===== src/rtl/voltmeter_pkg.sv =====
// Shared voltmeter definitions: widths, BCD converter state encoding,
// and the double-dabble digit adjust helper.
package voltmeter_pkg;
  localparam int ADC_CODE_W = 12;
  localparam int MV_W       = 14;
  localparam int BCD_DIGITS = 4;
  localparam int BCD_W      = 4 * BCD_DIGITS;

  typedef enum logic [1:0] {
    BCD_IDLE,
    BCD_SHIFT,
    BCD_DONE
  } bcd_state_e;

  // Add 3 to every BCD digit that is 5 or more, ahead of the next shift.
  function automatic logic [BCD_W-1:0] bcd_add3(input logic [BCD_W-1:0] d);
    logic [BCD_W-1:0] r;
    r = d;
    for (int i = 0; i < BCD_DIGITS; i++)
      if (d[4*i +: 4] >= 4'd5) r[4*i +: 4] = d[4*i +: 4] + 4'd3;
    return r;
  endfunction
endpackage


===== src/rtl/bin2bcd_seq.sv =====
// Sequential double-dabble converter: one add-3/shift iteration per cycle.
// A start pulse is only honoured in IDLE; starts while busy are dropped.
module bin2bcd_seq
  import voltmeter_pkg::*;
(
  input  logic             clk,
  input  logic             rst_n,
  input  logic             start,
  input  logic [MV_W-1:0]  mv,
  output logic             busy,
  output logic             valid,
  output logic [BCD_W-1:0] bcd
);
  bcd_state_e       state;
  logic [MV_W-1:0]  bin_q;
  logic [BCD_W-1:0] dig_q;
  logic [BCD_W-1:0] adj;
  logic [3:0]       iter;

  assign adj = bcd_add3(dig_q);

  // Converter FSM with registered busy/valid/bcd outputs.
  always_ff @(posedge clk or negedge rst_n) begin
    if (!rst_n) begin
      state <= BCD_IDLE;
      bin_q <= '0;
      dig_q <= '0;
      iter  <= '0;
      busy  <= 1'b0;
      valid <= 1'b0;
      bcd   <= '0;
    end else begin
      valid <= 1'b0;
      case (state)
        BCD_IDLE: if (start) begin
          bin_q <= mv;
          dig_q <= '0;
          iter  <= '0;
          busy  <= 1'b1;
          state <= BCD_SHIFT;
        end
        BCD_SHIFT: begin
          dig_q <= {adj[BCD_W-2:0], bin_q[MV_W-1]};
          bin_q <= {bin_q[MV_W-2:0], 1'b0};
          iter  <= iter + 4'd1;
          if (iter == 4'(MV_W - 1)) state <= BCD_DONE;
        end
        BCD_DONE: begin
          bcd   <= dig_q;
          valid <= 1'b1;
          busy  <= 1'b0;
          state <= BCD_IDLE;
        end
        default: state <= BCD_IDLE;
      endcase
    end
  end
endmodule


===== src/rtl/adc_sample_avg.sv =====
// XADC sample averager: sums 2^AVG_LOG2 codes, scales the mean to millivolts
// in a two-stage pipeline, optionally converts the result to BCD.
// Optional BCD path: define ADC_SAMPLE_AVG_BCD_EN.
module adc_sample_avg
  import voltmeter_pkg::*;
#(
  parameter int AVG_LOG2      = 4,
  parameter int FULL_SCALE_MV = 1000
) (
  input  logic        clk,
  input  logic        rst_n,
  input  logic        sample_valid,
  input  logic [15:0] sample_data,
  output logic        mv_valid,
  output logic [13:0] mv,
  output logic        bcd_valid,
  output logic [15:0] bcd,
  output logic        bcd_busy
);
  localparam int ACC_W  = ADC_CODE_W + AVG_LOG2;
  localparam int CNT_W  = (AVG_LOG2 > 0) ? AVG_LOG2 : 1;
  localparam int PROD_W = ADC_CODE_W + MV_W;
  localparam int STAGES = 2;
  localparam logic [CNT_W-1:0] CNT_LAST = CNT_W'((1 << AVG_LOG2) - 1);

  logic [ADC_CODE_W-1:0] code;
  logic [ACC_W-1:0]      acc, sum;
  logic [CNT_W-1:0]      cnt;
  logic                  win_done;
  logic [ADC_CODE_W-1:0] avg_q;
  logic [STAGES:1]       vld_pipe;
  logic [PROD_W-1:0]     prod;
  logic                  unused_bits;

  assign code     = sample_data[15:4];
  assign sum      = acc + ACC_W'(code);
  assign win_done = sample_valid && (cnt == CNT_LAST);
  assign prod     = PROD_W'(avg_q) * PROD_W'(FULL_SCALE_MV);
  assign mv_valid = vld_pipe[STAGES];
  // DRP status nibble and the truncated fraction are intentionally dropped.
  assign unused_bits = ^{sample_data[3:0], prod[ADC_CODE_W-1:0]};

  // Window accumulator; the completing sample restarts the window in place.
  always_ff @(posedge clk or negedge rst_n) begin
    if (!rst_n) begin
      acc <= '0;
      cnt <= '0;
    end else if (sample_valid) begin
      if (win_done) begin
        acc <= '0;
        cnt <= '0;
      end else begin
        acc <= sum;
        cnt <= cnt + CNT_W'(1);
      end
    end
  end

  // Stage 1 latches the mean, stage 2 latches the scaled millivolt value.
  always_ff @(posedge clk or negedge rst_n) begin
    if (!rst_n) begin
      vld_pipe <= '0;
      avg_q    <= '0;
      mv       <= '0;
    end else begin
      vld_pipe <= {vld_pipe[STAGES-1:1], win_done};
      if (win_done)    avg_q <= sum[ACC_W-1:AVG_LOG2];
      if (vld_pipe[1]) mv    <= prod[PROD_W-1:ADC_CODE_W];
    end
  end

`ifdef ADC_SAMPLE_AVG_BCD_EN
  bin2bcd_seq u_bcd (
    .clk   (clk),
    .rst_n (rst_n),
    .start (mv_valid),
    .mv    (mv),
    .busy  (bcd_busy),
    .valid (bcd_valid),
    .bcd   (bcd)
  );
`else
  assign bcd       = '0;
  assign bcd_valid = 1'b0;
  assign bcd_busy  = 1'b0;
`endif
endmodule

===== config.mk =====
export PLATFORM = asap7
export DESIGN_NAME = adc_sample_avg
export DESIGN_NICKNAME = d
export VERILOG_FILES = /design/src/rtl/voltmeter_pkg.sv /design/src/rtl/bin2bcd_seq.sv /design/src/rtl/adc_sample_avg.sv
export SDC_FILE = /design/constraint.sdc
export NUM_CORES = 1
export LEC_CHECK = 0
export ABC_AREA = 1
export BUFFER_PORTS_ARGS = -buffer_cell BUFx2_ASAP7_75t_R
export CORE_MARGIN = 1
export CORE_UTILIZATION = 60
export CORNER = BC
export DETAILED_ROUTE_END_ITERATION = 7
export PLACE_DENSITY = 0.83
export SYNTH_ARGS = -nofsm -noshare
export SYNTH_HDL_FRONTEND = slang
export SYNTH_SLANG_ARGS = --single-unit

===== constraint.sdc =====
# times in ps, capacitances in fF
create_clock -name clk -period 570 [get_ports clk]
set_input_delay 28.5 -clock clk [delete_from_list [all_inputs] [get_ports clk]]
set_output_delay 28.5 -clock clk [all_outputs]
set_load 0.5 [all_outputs]

Word level (Yosys, flattened, before mapping)
Index checks and enable logic that the tools add are counted.

word-level totals
  input bits = 19
  register bits = 44
  output and inout port bits = 33
  logic and storage cells = 12

operators by class
  reductions and logical operators = 1
  $mul = 1
  $add $sub $neg = 2
  equality and inequality tests = 1
  multiplexer cells = 2

operators by type and width
  cell                                                 count
  multiplier 12 x 7 -> 19 bit (second input constant)  1
  adder 16 x 12 -> 16 bit                              1
  2-to-1 mux 16 bit                                    1
  adder 4 x 1 -> 4 bit (second input constant)         1
  equality test 4 bit (second input constant)          1
  2-to-1 mux 4 bit                                     1
  logical AND 1 bit                                    1

Depth between registers and ports, before layout
Gate-level depths: netlist of the first run.

  depth in word-level cells = 3
  depth in mapped cells = 21
  gate-level depth less buffers = 21

Least setup slack after synthesis of the first run
Ideal clock, no wire load.

  path type = flip-flop to flip-flop
  from = register avg_q[6]
  to = register mv[7]
  setup time = 15.4 ps
  required time = 554.6 ps
  slack = 129.4 ps
  stages on the path, launching flop included = 19
  buffers on the path = 0
  arrival = 425.2 ps
  period minus slack after synthesis = 440.6 ps
  path through = DFFASRHQNx1 > INVx1 > FAx1 > INVx1 > FAx1 > FAx1 > INVx1 > FAx1 > INVx1 > AND2x2 > NOR2x1 > AO21x1 > INVx1 > OAI21x1 > NAND3x1 > NAND2x1 > AOI21x1 > XOR2x2 > OAI21x1

on the way
  cells in the longest elaborated chain, start to end = 1

RTL lines
  element                      line                  source
  from (decl)                  adc_sample_avg.sv:30  logic [ADC_CODE_W-1:0] avg_q;
  from (signal assigned)       adc_sample_avg.sv:67  if (win_done) avg_q <= sum[ACC_W-1:AVG_LOG2];
  multiplier 12 x 7 -> 19 bit  adc_sample_avg.sv:38  assign prod = PROD_W'(avg_q) * PROD_W'(FULL_SCALE_MV);
  to (signal assigned)         adc_sample_avg.sv:68  if (vld_pipe[1]) mv <= prod[PROD_W-1:ADC_CODE_W];
  to (decl)                    adc_sample_avg.sv:15  output logic [13:0] mv,

Every way passes these cells.
A chain may end at the register's enable or synchronous reset.

Final worst setup path of the first run
  from = register avg_q[5]
  to = register mv[7]

The elaborated chain is that of the path after synthesis.

==> results.cfg, run 1 <==
[run_status]
status = finished clean

[route]
drt_pass1_iterations = 4
routed_wirelength_um = 858
drtAntennaViolNets = 0
route.vias.total = 3676
dr.max_layer_used = M5
m3WireLength_um = 472
route.layer.m2.wl_um = 295
wl_per_cell_um = 1.40
drt_iter0_markers = 87
drt_drc_violations_left = 0
routed-wl-m4_um = 68
avgViaCountPerCell = 5.98

[global_routing]
grt_max_degree = 45
wire_length_of_the_first_global_routing_pass_mm = 1.56
number_of_global_route_vias_before_repair = 3693
groute.usage.overall_pct = 7.69
global_route.overflow_total = 0

[floorplanning]
fp.coreArea_um2 = 100
die_x_um = 12.1
floorplan.die_area_um2 = 146
core.rowCount = 37
dieHeight_um = 12.1
num_io_pins = 52
start_util_pct = 61.0

[timing]
timing.setup.tns_ps = 0
post-route-period-util_pct = 84.9
skew_ps = 4.02
rsz0062_at_grt = no
final-setup-viol-count = 0
finalWorstPathRequiredPeriod_ps = 484
timing.final.max_slew_violations = 0
hold_viol = 0
max-slew-margin-rel_pct = 53.2
maxClockFrequency_mhz = 2070
worst-slew-pin-transition_ps = 150

[clocking]
clock_path_buffers = 2
cts_tree = done
cts-hold-fix-buffers = 1
clock_sink_count = 44
cts.repair_timing.setup_buffer_count = 0
insertion_delay_ps = 42
cts-buffers-inserted = 5
cts-htree-levels = 2
number_of_gates_resized_after_cts = 0
cts_root_buffer = BUFx2
clk_pin_slew_ps = 32

[cells_and_area]
final_layout_fill_cell_count = 546
finalNetCount = 595
post_route_cells_drive_above_1_share_pct = 20.5
antenna_cells_inserted = 0
mostFrequentLayoutCell = INVx1
area_delta_synth_final_pct = 7.84
final_cell_mix = 92 x INVx1, 49 x NOR2x1, 44 x DFFASRHQNx1, 44 x TIEHIx1

[worst_setup_path]
crit_path_start_kind = flip-flop
critPathCaptureType = flip-flop
timing_worst_setup_path_type = flip-flop to flip-flop
critical_path_arrival_ps = 512
crit_path_max_fanout = 6
worst_ep_required_time_ps = 598

[synthesis]
netlist.area_leader.share_pct = 27.3
syn_inst = 477
synthesis.yosys.warnings = 1
synth.cell_area_um2 = 61.2
avgSynthCellArea_um2 = 0.128
cell_accounting_for_the_most_synthesized_area = DFFASRHQNx1
yosysSeqAreaShare_pct = 27.3
synth_cell_types = 32
yosys-top-cells-area = DFFASRHQNx1 27%, FAx1 12%, XOR2x2 8.4%
ys_seq_elements = 44

[place]
dp_hpwl_um = 729
port-buffer-count = 25
final_weighted_congestion_in_routability_driven_placement = 0.551

[min_path]
min_path_type = input port to async pin

[run]
cap_viol_max_count = 0
-- cells in the mapped netlist --
cell         count
XNOR2x1          1
OA22x2           2
DFFASRHQNx1     44
INVx5            1
OA211x2          1
NAND2x1         36
FAx1            36
NOR3x1           1
AND2x2          15
AOI22x1          3
NAND2x2          2
OA21x2           4
XNOR2x2         11
XOR2x2          32
BUFx2           30
OR2x2            5
AND3x1           8
INVx2            1
AO21x1          31
OAI22x1          6
INVx1           92
AO22x1          15
NAND3x1          3
OAI21x1         12
MAJx2            3
NOR2x1          49
TIEHIx1          1
XOR2x1           6
AOI21x1         19
TIELOx1          1
AOI211x1         2
BUFx6f           4
-- final timing paths --
kind / start / to / slack, ps / depth (start not counted)
max in group asynchronous: rst_n / avg_q[9]$_DFFE_PN0P_ / 528 / 1
min: rst_n / mv[0]$_DFFE_PN0P_ / 8 / 1
min reg2reg: acc[6]$_DFFE_PN0P_ / acc[6]$_DFFE_PN0P_ / 40 / 1
max reg2reg: avg_q[5]$_DFFE_PN0P_ / mv[7]$_DFFE_PN0P_ / 86 / 18
max: avg_q[5]$_DFFE_PN0P_ / mv[7]$_DFFE_PN0P_ / 86 / 18
min in group clk: sample_valid / acc[7]$_DFFE_PN0P_ / 9 / 3
-- layout make-up --
class / instances / area, um2 / area share, %
tie cells: 66 / 2.89 / 4.38
repair buffers: 26 / 1.90 / 2.87
inverters: 94 / 4.18 / 6.34
clock buffers: 6 / 0.539 / 0.818
well taps: 74 / 2.16 / 3.27
multi-input cells: 303 / 37.5 / 56.8
clock inverters: 2 / 0.175 / 0.265
flip-flops and latches: 44 / 16.7 / 25.3
-- metal layers --
| metal | global-route usage (%) | vias up |
|---|---|---|
| M1 | - | 1419 |
| M2 | 15.8 | 2070 |
| M3 | 17.4 | 155 |
| M4 | 2.11 | 32 |
| M5 | 1.96 | 0 |
| M6 | 0 | 0 |
| M7 | 0 | - |
-- state kept, by name (all words and copies together), names as in the netlist --
register,cells
acc,16
vld_pipe,2
avg_q,12
mv,10
cnt,4
-- worst max-delay path: stages (launching register included) --
cell and delay [ps]:
DFFASRHQNx1 68, INVx1 42, FAx1 41, INVx1 17, FAx1 46, FAx1 45
INVx1 14, FAx1 34, INVx1 13, NOR2x1 14, NOR2x1 23, AO21x1 23
INVx1 9, OAI21x1 12, NAND3x1 17, NAND2x1 9, AOI21x1 11, XOR2x2 21
OAI21x1 8
-- per-stage QoR --
stage	std cells	hold slack (ps)	utilization (%)	instance area, um2	setup slack [ps]
after global routing	615	5.61	65.8	66.0	62.2
after detailed placement	606	39.5	65.0	65.2	89.4
after floorplan	541	11.6	-	64.0	129
after global placement	606	39.4	65.0	65.2	103
after CTS	615	7.12	65.8	66.0	84.4
final	615	7.98	65.8	66.0	86.3
-- kinds of logic after synthesis --
group / share of synthesized area, %
other: 0.143
buffers and inverters: 11.4
adders and majority gates: 12.7
DFF: 27.3
and+or+nand+nor: 17.7
AOI/OAI and AO/OA: 17.6
xor gates and xnor gates: 13.3
Power of run 1 is not shown: default switching activity piles up to over one toggle a cycle in this logic, so the estimate is an artifact.
==> inputs of run 2 (changes only) <==
==> constraint.sdc (replaced) <==
# times in ps, capacitances in fF
create_clock -name clk -period 470 [get_ports clk]
set_input_delay 23.5 -clock clk [delete_from_list [all_inputs] [get_ports clk]]
set_output_delay 23.5 -clock clk [all_outputs]
set_load 0.5 [all_outputs]
==> run 2 against run 1 <==
  * First-iteration DRC count is 1.1% higher
  * Die area is the same
  * Routed wire length rose by 1.6%
  * Flip-flop and latch count did not move
  * Non-clock buffer count is 10 higher
  * Setup slack got worse by 61 ps
  * Fmax increased by 8.7%
  * Cell count grew 1.6%
  * Clock-buffer cell count increased by 1
==> results.cfg, run 2 (synthesized netlist as in run 1, its figures left out) <==
[timing]
worst-slew-pin-transition_ps = 149
hold_viol = 0
rsz0062_at_grt = no
timing.final.max_slew_violations = 0
maxClockFrequency_mhz = 2250
skew_ps = 4.23
timing.setup.tns_ps = 0
final-setup-viol-count = 0
post-route-period-util_pct = 94.7
finalWorstPathRequiredPeriod_ps = 445
max-slew-margin-rel_pct = 53.6

[worst_setup_path]
timing_worst_setup_path_type = flip-flop to flip-flop
critical_path_arrival_ps = 472
crit_path_start_kind = flip-flop
ff2ff_path_depth = 14
critPathCaptureType = flip-flop
crit_path_max_fanout = 7
worst_ep_required_time_ps = 497

[cells_and_area]
final_cell_mix = 92 x INVx1, 49 x NOR2x1, 44 x DFFASRHQNx1, 44 x TIEHIx1
final_layout_fill_cell_count = 540
largest_register = acc
post_route_cells_drive_above_1_share_pct = 22.0
finalNetCount = 605
mostFrequentLayoutCell = INVx1
postLayoutCoreUtil_pct = 66.6
largest_registers = acc x16, avg_q x12, mv x10
multi_input_area_um2 = 37.5
seq_area_um2 = 16.7
area_delta_synth_final_pct = 9.25
largest_reg_flops = 16
antenna_cells_inserted = 0

[place]
port-buffer-count = 25
final_weighted_congestion_in_routability_driven_placement = 0.550
dp_hpwl_um = 760

[route]
wl_per_cell_um = 1.40
drt_iter0_markers = 88
drt_pass1_iterations = 3
route.vias.total = 3670
routed_wirelength_um = 872
drt_drc_violations_left = 0
avgViaCountPerCell = 5.87
drtAntennaViolNets = 0

[run_status]
status = finished clean

[clocking]
cts-hold-fix-buffers = 1
cts.repair_timing.setup_buffer_count = 0
clock_path_buffers = 2
clock_sink_count = 44
number_of_gates_resized_after_cts = 0
cts_tree = done
insertion_delay_ps = 42
cts_root_buffer = BUFx2
clk_pin_slew_ps = 30
cts-htree-levels = 2
cts-buffers-inserted = 5

[floorplanning]
start_util_pct = 61.0
floorplan.die_area_um2 = 146
dieHeight_um = 12.1
die_x_um = 12.1
fp.coreArea_um2 = 100
core.rowCount = 37
num_io_pins = 52

[global_routing]
grt_max_degree = 45
groute.usage.overall_pct = 7.82
wire_length_of_the_first_global_routing_pass_mm = 1.57
global_route.overflow_total = 0
number_of_global_route_vias_before_repair = 3748

[min_path]
min_path_type = input port to async pin

[run]
cap_viol_max_count = 0
run 2: layer usage:
layer / vias up / global-route usage [%] / wire length [um]
M3: 165 / 17.9 / 497
M1: 1440 / - / -
M5: 0 / 2.04 / 25
M7: - / 0 / 0
M4: 33 / 2.24 / 69
M2: 2032 / 15.6 / 278
M6: 0 / 0 / 0
run 2: per-stage QoR:
stage	std cells	hold WS [ps]	area [um2]	worst slack [ps]
2_1_floorplan	541	6.60	64.0	29.4
3_3_place_gp	616	39.3	66.1	36.3
3_5_place_dp	616	39.7	66.1	28.3
4_1_cts	625	2.12	66.8	23.4
5_1_grt	625	0.633	66.8	4.32
6_report	625	2.49	66.8	25.1
run 2: layout make-up:
cell class / count / share of cell area (%)
clock buffer: 7 / 0.916
clock inverter: 1 / 0.131
inverter: 94 / 6.26
multi-input combinational: 303 / 56.0
sequential: 44 / 25.0
tap: 74 / 3.23
tie: 66 / 4.32
timing repair buffer: 36 / 4.14
run 2: final timing paths:
kind                            slack, ps                   end                 start
min in group clk                        4    acc[7]$_DFFE_PN0P_          sample_valid
worst min register to register         40    acc[6]$_DFFE_PN0P_    acc[6]$_DFFE_PN0P_
worst min-delay path                    2     mv[0]$_DFFE_PN0P_                 rst_n
worst max register to register         25     mv[4]$_DFFE_PN0P_  avg_q[4]$_DFFE_PN0P_
worst max-delay path                   25     mv[4]$_DFFE_PN0P_  avg_q[4]$_DFFE_PN0P_
max in group asynchronous             433  avg_q[9]$_DFFE_PN0P_                 rst_n
run 2: critical path, stage by stage, from the launching register on:
cell and delay (ps):
DFFASRHQNx1 47, INVx1 35, FAx1 41, INVx1 15
FAx1 43, FAx1 52, FAx1 60, AO22x1 27
AO21x1 20, NOR2x1 10, AOI21x1 17, NOR3x1 17
NOR2x1 13, XOR2x1 19, OAI21x1 9
Power of run 2 is left out for the same reason.
==> inputs of run 3 (changes only) <==
--- a/config.mk
+++ b/config.mk
@@ -12,6 +12,7 @@
 export CORNER = BC
 export DETAILED_ROUTE_END_ITERATION = 7
 export PLACE_DENSITY = 0.83
+export REMOVE_ABC_BUFFERS = 1
 export SYNTH_ARGS = -nofsm -noshare
 export SYNTH_HDL_FRONTEND = slang
 export SYNTH_SLANG_ARGS = --single-unit
==> run 3 against run 2 <==
  * Core utilization is 0.41 points higher
  * Clock skew is 0.53 ps higher
  * Cell count is 0.32% higher
  * Routed wire length is 0.57% higher
  * Register-to-register slack hardly changed
  * Non-clock buffer count is 2 higher
  * Critical path depth stayed put
  * Via count hardly changed
  * Global-route usage hardly changed
  * Die area stayed put
  * Setup slack worse by 1.5 ps
  * Largest cell class unchanged
==> results.cfg, run 3 (synthesized netlist as in run 1, its figures left out) <==
[timing]
maxClockFrequency_mhz = 2240
timing.setup.tns_ps = 0
post-route-period-util_pct = 95.0
hold_viol = 0
timing.final.max_slew_violations = 0
finalWorstPathRequiredPeriod_ps = 446
rsz0062_at_grt = no
max-slew-margin-rel_pct = 52.9
skew_ps = 4.76
worst-slew-pin-transition_ps = 151
final-setup-viol-count = 0

[cells_and_area]
finish.cell_count_without_fillers = 627
antenna_cells_inserted = 0
seq_area_um2 = 16.7
finalNetCount = 607
area_delta_synth_final_pct = 9.91
layout.cell_area.non_filler_um2 = 67.2
final_cell_mix = 92 x INVx1, 49 x NOR2x1, 44 x DFFASRHQNx1, 44 x TIEHIx1
final_layout_fill_cell_count = 511
largest_reg_flops = 16
largest_register = acc
mostFrequentLayoutCell = INVx1
post_route_cells_drive_above_1_share_pct = 22.2
multi_input_area_um2 = 37.5
largest_registers = acc x16, avg_q x12, mv x10
postLayoutCoreUtil_pct = 67.0

[clocking]
clock_path_buffers = 2
cts_tree = done
clock_sink_count = 44
clk_pin_slew_ps = 33
number_of_gates_resized_after_cts = 0
cts_root_buffer = BUFx2
cts-buffers-inserted = 5
insertion_delay_ps = 43
cts-htree-levels = 2

[place]
dp_hpwl_um = 747
final_weighted_congestion_in_routability_driven_placement = 0.559
port-buffer-count = 25
dpl-instance-area_um2 = 66.1
dpl.cell_count = 617

[global_routing]
grt_max_degree = 45
wire_length_of_the_first_global_routing_pass_mm = 1.56
groute.usage.overall_pct = 7.84
global_route.overflow_total = 0
number_of_global_route_vias_before_repair = 3732

[worst_setup_path]
regToRegSetupSlack_ps = 24
capturing_point_of_the_worst_reg2reg_path = mv[5]$_DFFE_PN0P_
timing.rr.start = avg_q[4]$_DFFE_PN0P_
critPathCaptureType = flip-flop
critical_path_arrival_ps = 474
critical_path.cell_chain = INVx1, FAx1, INVx1, FAx1, FAx1, FAx1, XOR2x2, INVx1, NOR2x1, OAI21x1, NAND2x1, AOI21x1, XOR2x2, OAI21x1
timing_worst_setup_path_type = flip-flop to flip-flop
critPathBufInv = 3
worst_path_most_repeated_cell = FAx1
critPathMaxStageDelay_ps = 57
critical_path.slowest_cell = FAx1
crit_path_max_fanout = 7
ff2ff_path_depth = 14
worst_path_dominant_cell_family = adder cells
worst_ep_required_time_ps = 498
crit_path_start_kind = flip-flop

[route]
m3WireLength_um = 495
drtAntennaViolNets = 0
route.vias.total = 3668
drt_drc_violations_left = 0
avgViaCountPerCell = 5.85
wl_per_cell_um = 1.40
route.layer.m2.wl_um = 291
drt_pass1_iterations = 4
routed-wl-m4_um = 67
drt_iter0_markers = 105
routed_wirelength_um = 877

[run_status]
status = finished clean

[min_path]
min_path_type = input port to async pin

[floorplanning]
start_util_pct = 61.0
num_io_pins = 52
fp.coreArea_um2 = 100
dieHeight_um = 12.1
core.rowCount = 37
die_x_um = 12.1
floorplan.die_area_um2 = 146

[run]
cap_viol_max_count = 0
==> run 3: changes by cell type in the layout (fill, tap and decap cells not counted), sizes merged <==
cell | previous run | this run
BUF | 43 | 45
==> run 3: repair_timing <==
action / in CTS / in global routing
hold endpoints to repair: 3 / 0
setup buffers: 0 / 1
hold buffers: 1 / 0
endpoints found under the setup margin: 0 / 2
==> run 3: how the worst max path moves through the flow <==
stage	to	cells after the start	slack, ps	start
global placement	mv[7]$_DFFE_PN0P_	18	36	avg_q[5]$_DFFE_PN0P_
detailed placement	mv[4]$_DFFE_PN0P_	14	28	avg_q[4]$_DFFE_PN0P_
CTS	mv[4]$_DFFE_PN0P_	14	22	avg_q[4]$_DFFE_PN0P_
finish	mv[5]$_DFFE_PN0P_	14	24	avg_q[4]$_DFFE_PN0P_
global route	mv[8]$_DFFE_PN0P_	18	0.6	avg_q[5]$_DFFE_PN0P_
floorplan	mv[7]$_DFFE_PN0P_	18	24	avg_q[5]$_DFFE_PN0P_
==> run 3: cell type report <==
type	instances	share of cell area (%)
Tie cell	66	4.29
Sequential cell	44	24.8
Inverter	94	6.22
Timing Repair Buffer	38	4.38
Tap cell	74	3.21
Multi-Input combinational cell	303	55.7
Clock inverter	1	0.152
Clock buffer	7	1.24
==> run 3: stage by stage <==
step,setup WS [ps],hold WS (ps)
after floorplan,24.0,6.60
after global placement,35.8,39.3
after detailed placement,28.3,39.8
after CTS,21.7,1.12
after global routing,0.563,0.500
final,23.7,2.78
==> run 3: metal layers <==
| metal | up-vias | part of all wire (%) | track usage [%] |
|---|---|---|---|
| M7 | - | 0 | 0 |
| M6 | 0 | 0 | 0 |
| M5 | 0 | 2.6 | 2.10 |
| M4 | 30 | 7.6 | 1.95 |
| M3 | 167 | 56 | 18.3 |
| M2 | 2026 | 33 | 15.6 |
| M1 | 1445 | - | - |
Power of run 3 is left out for the same reason.
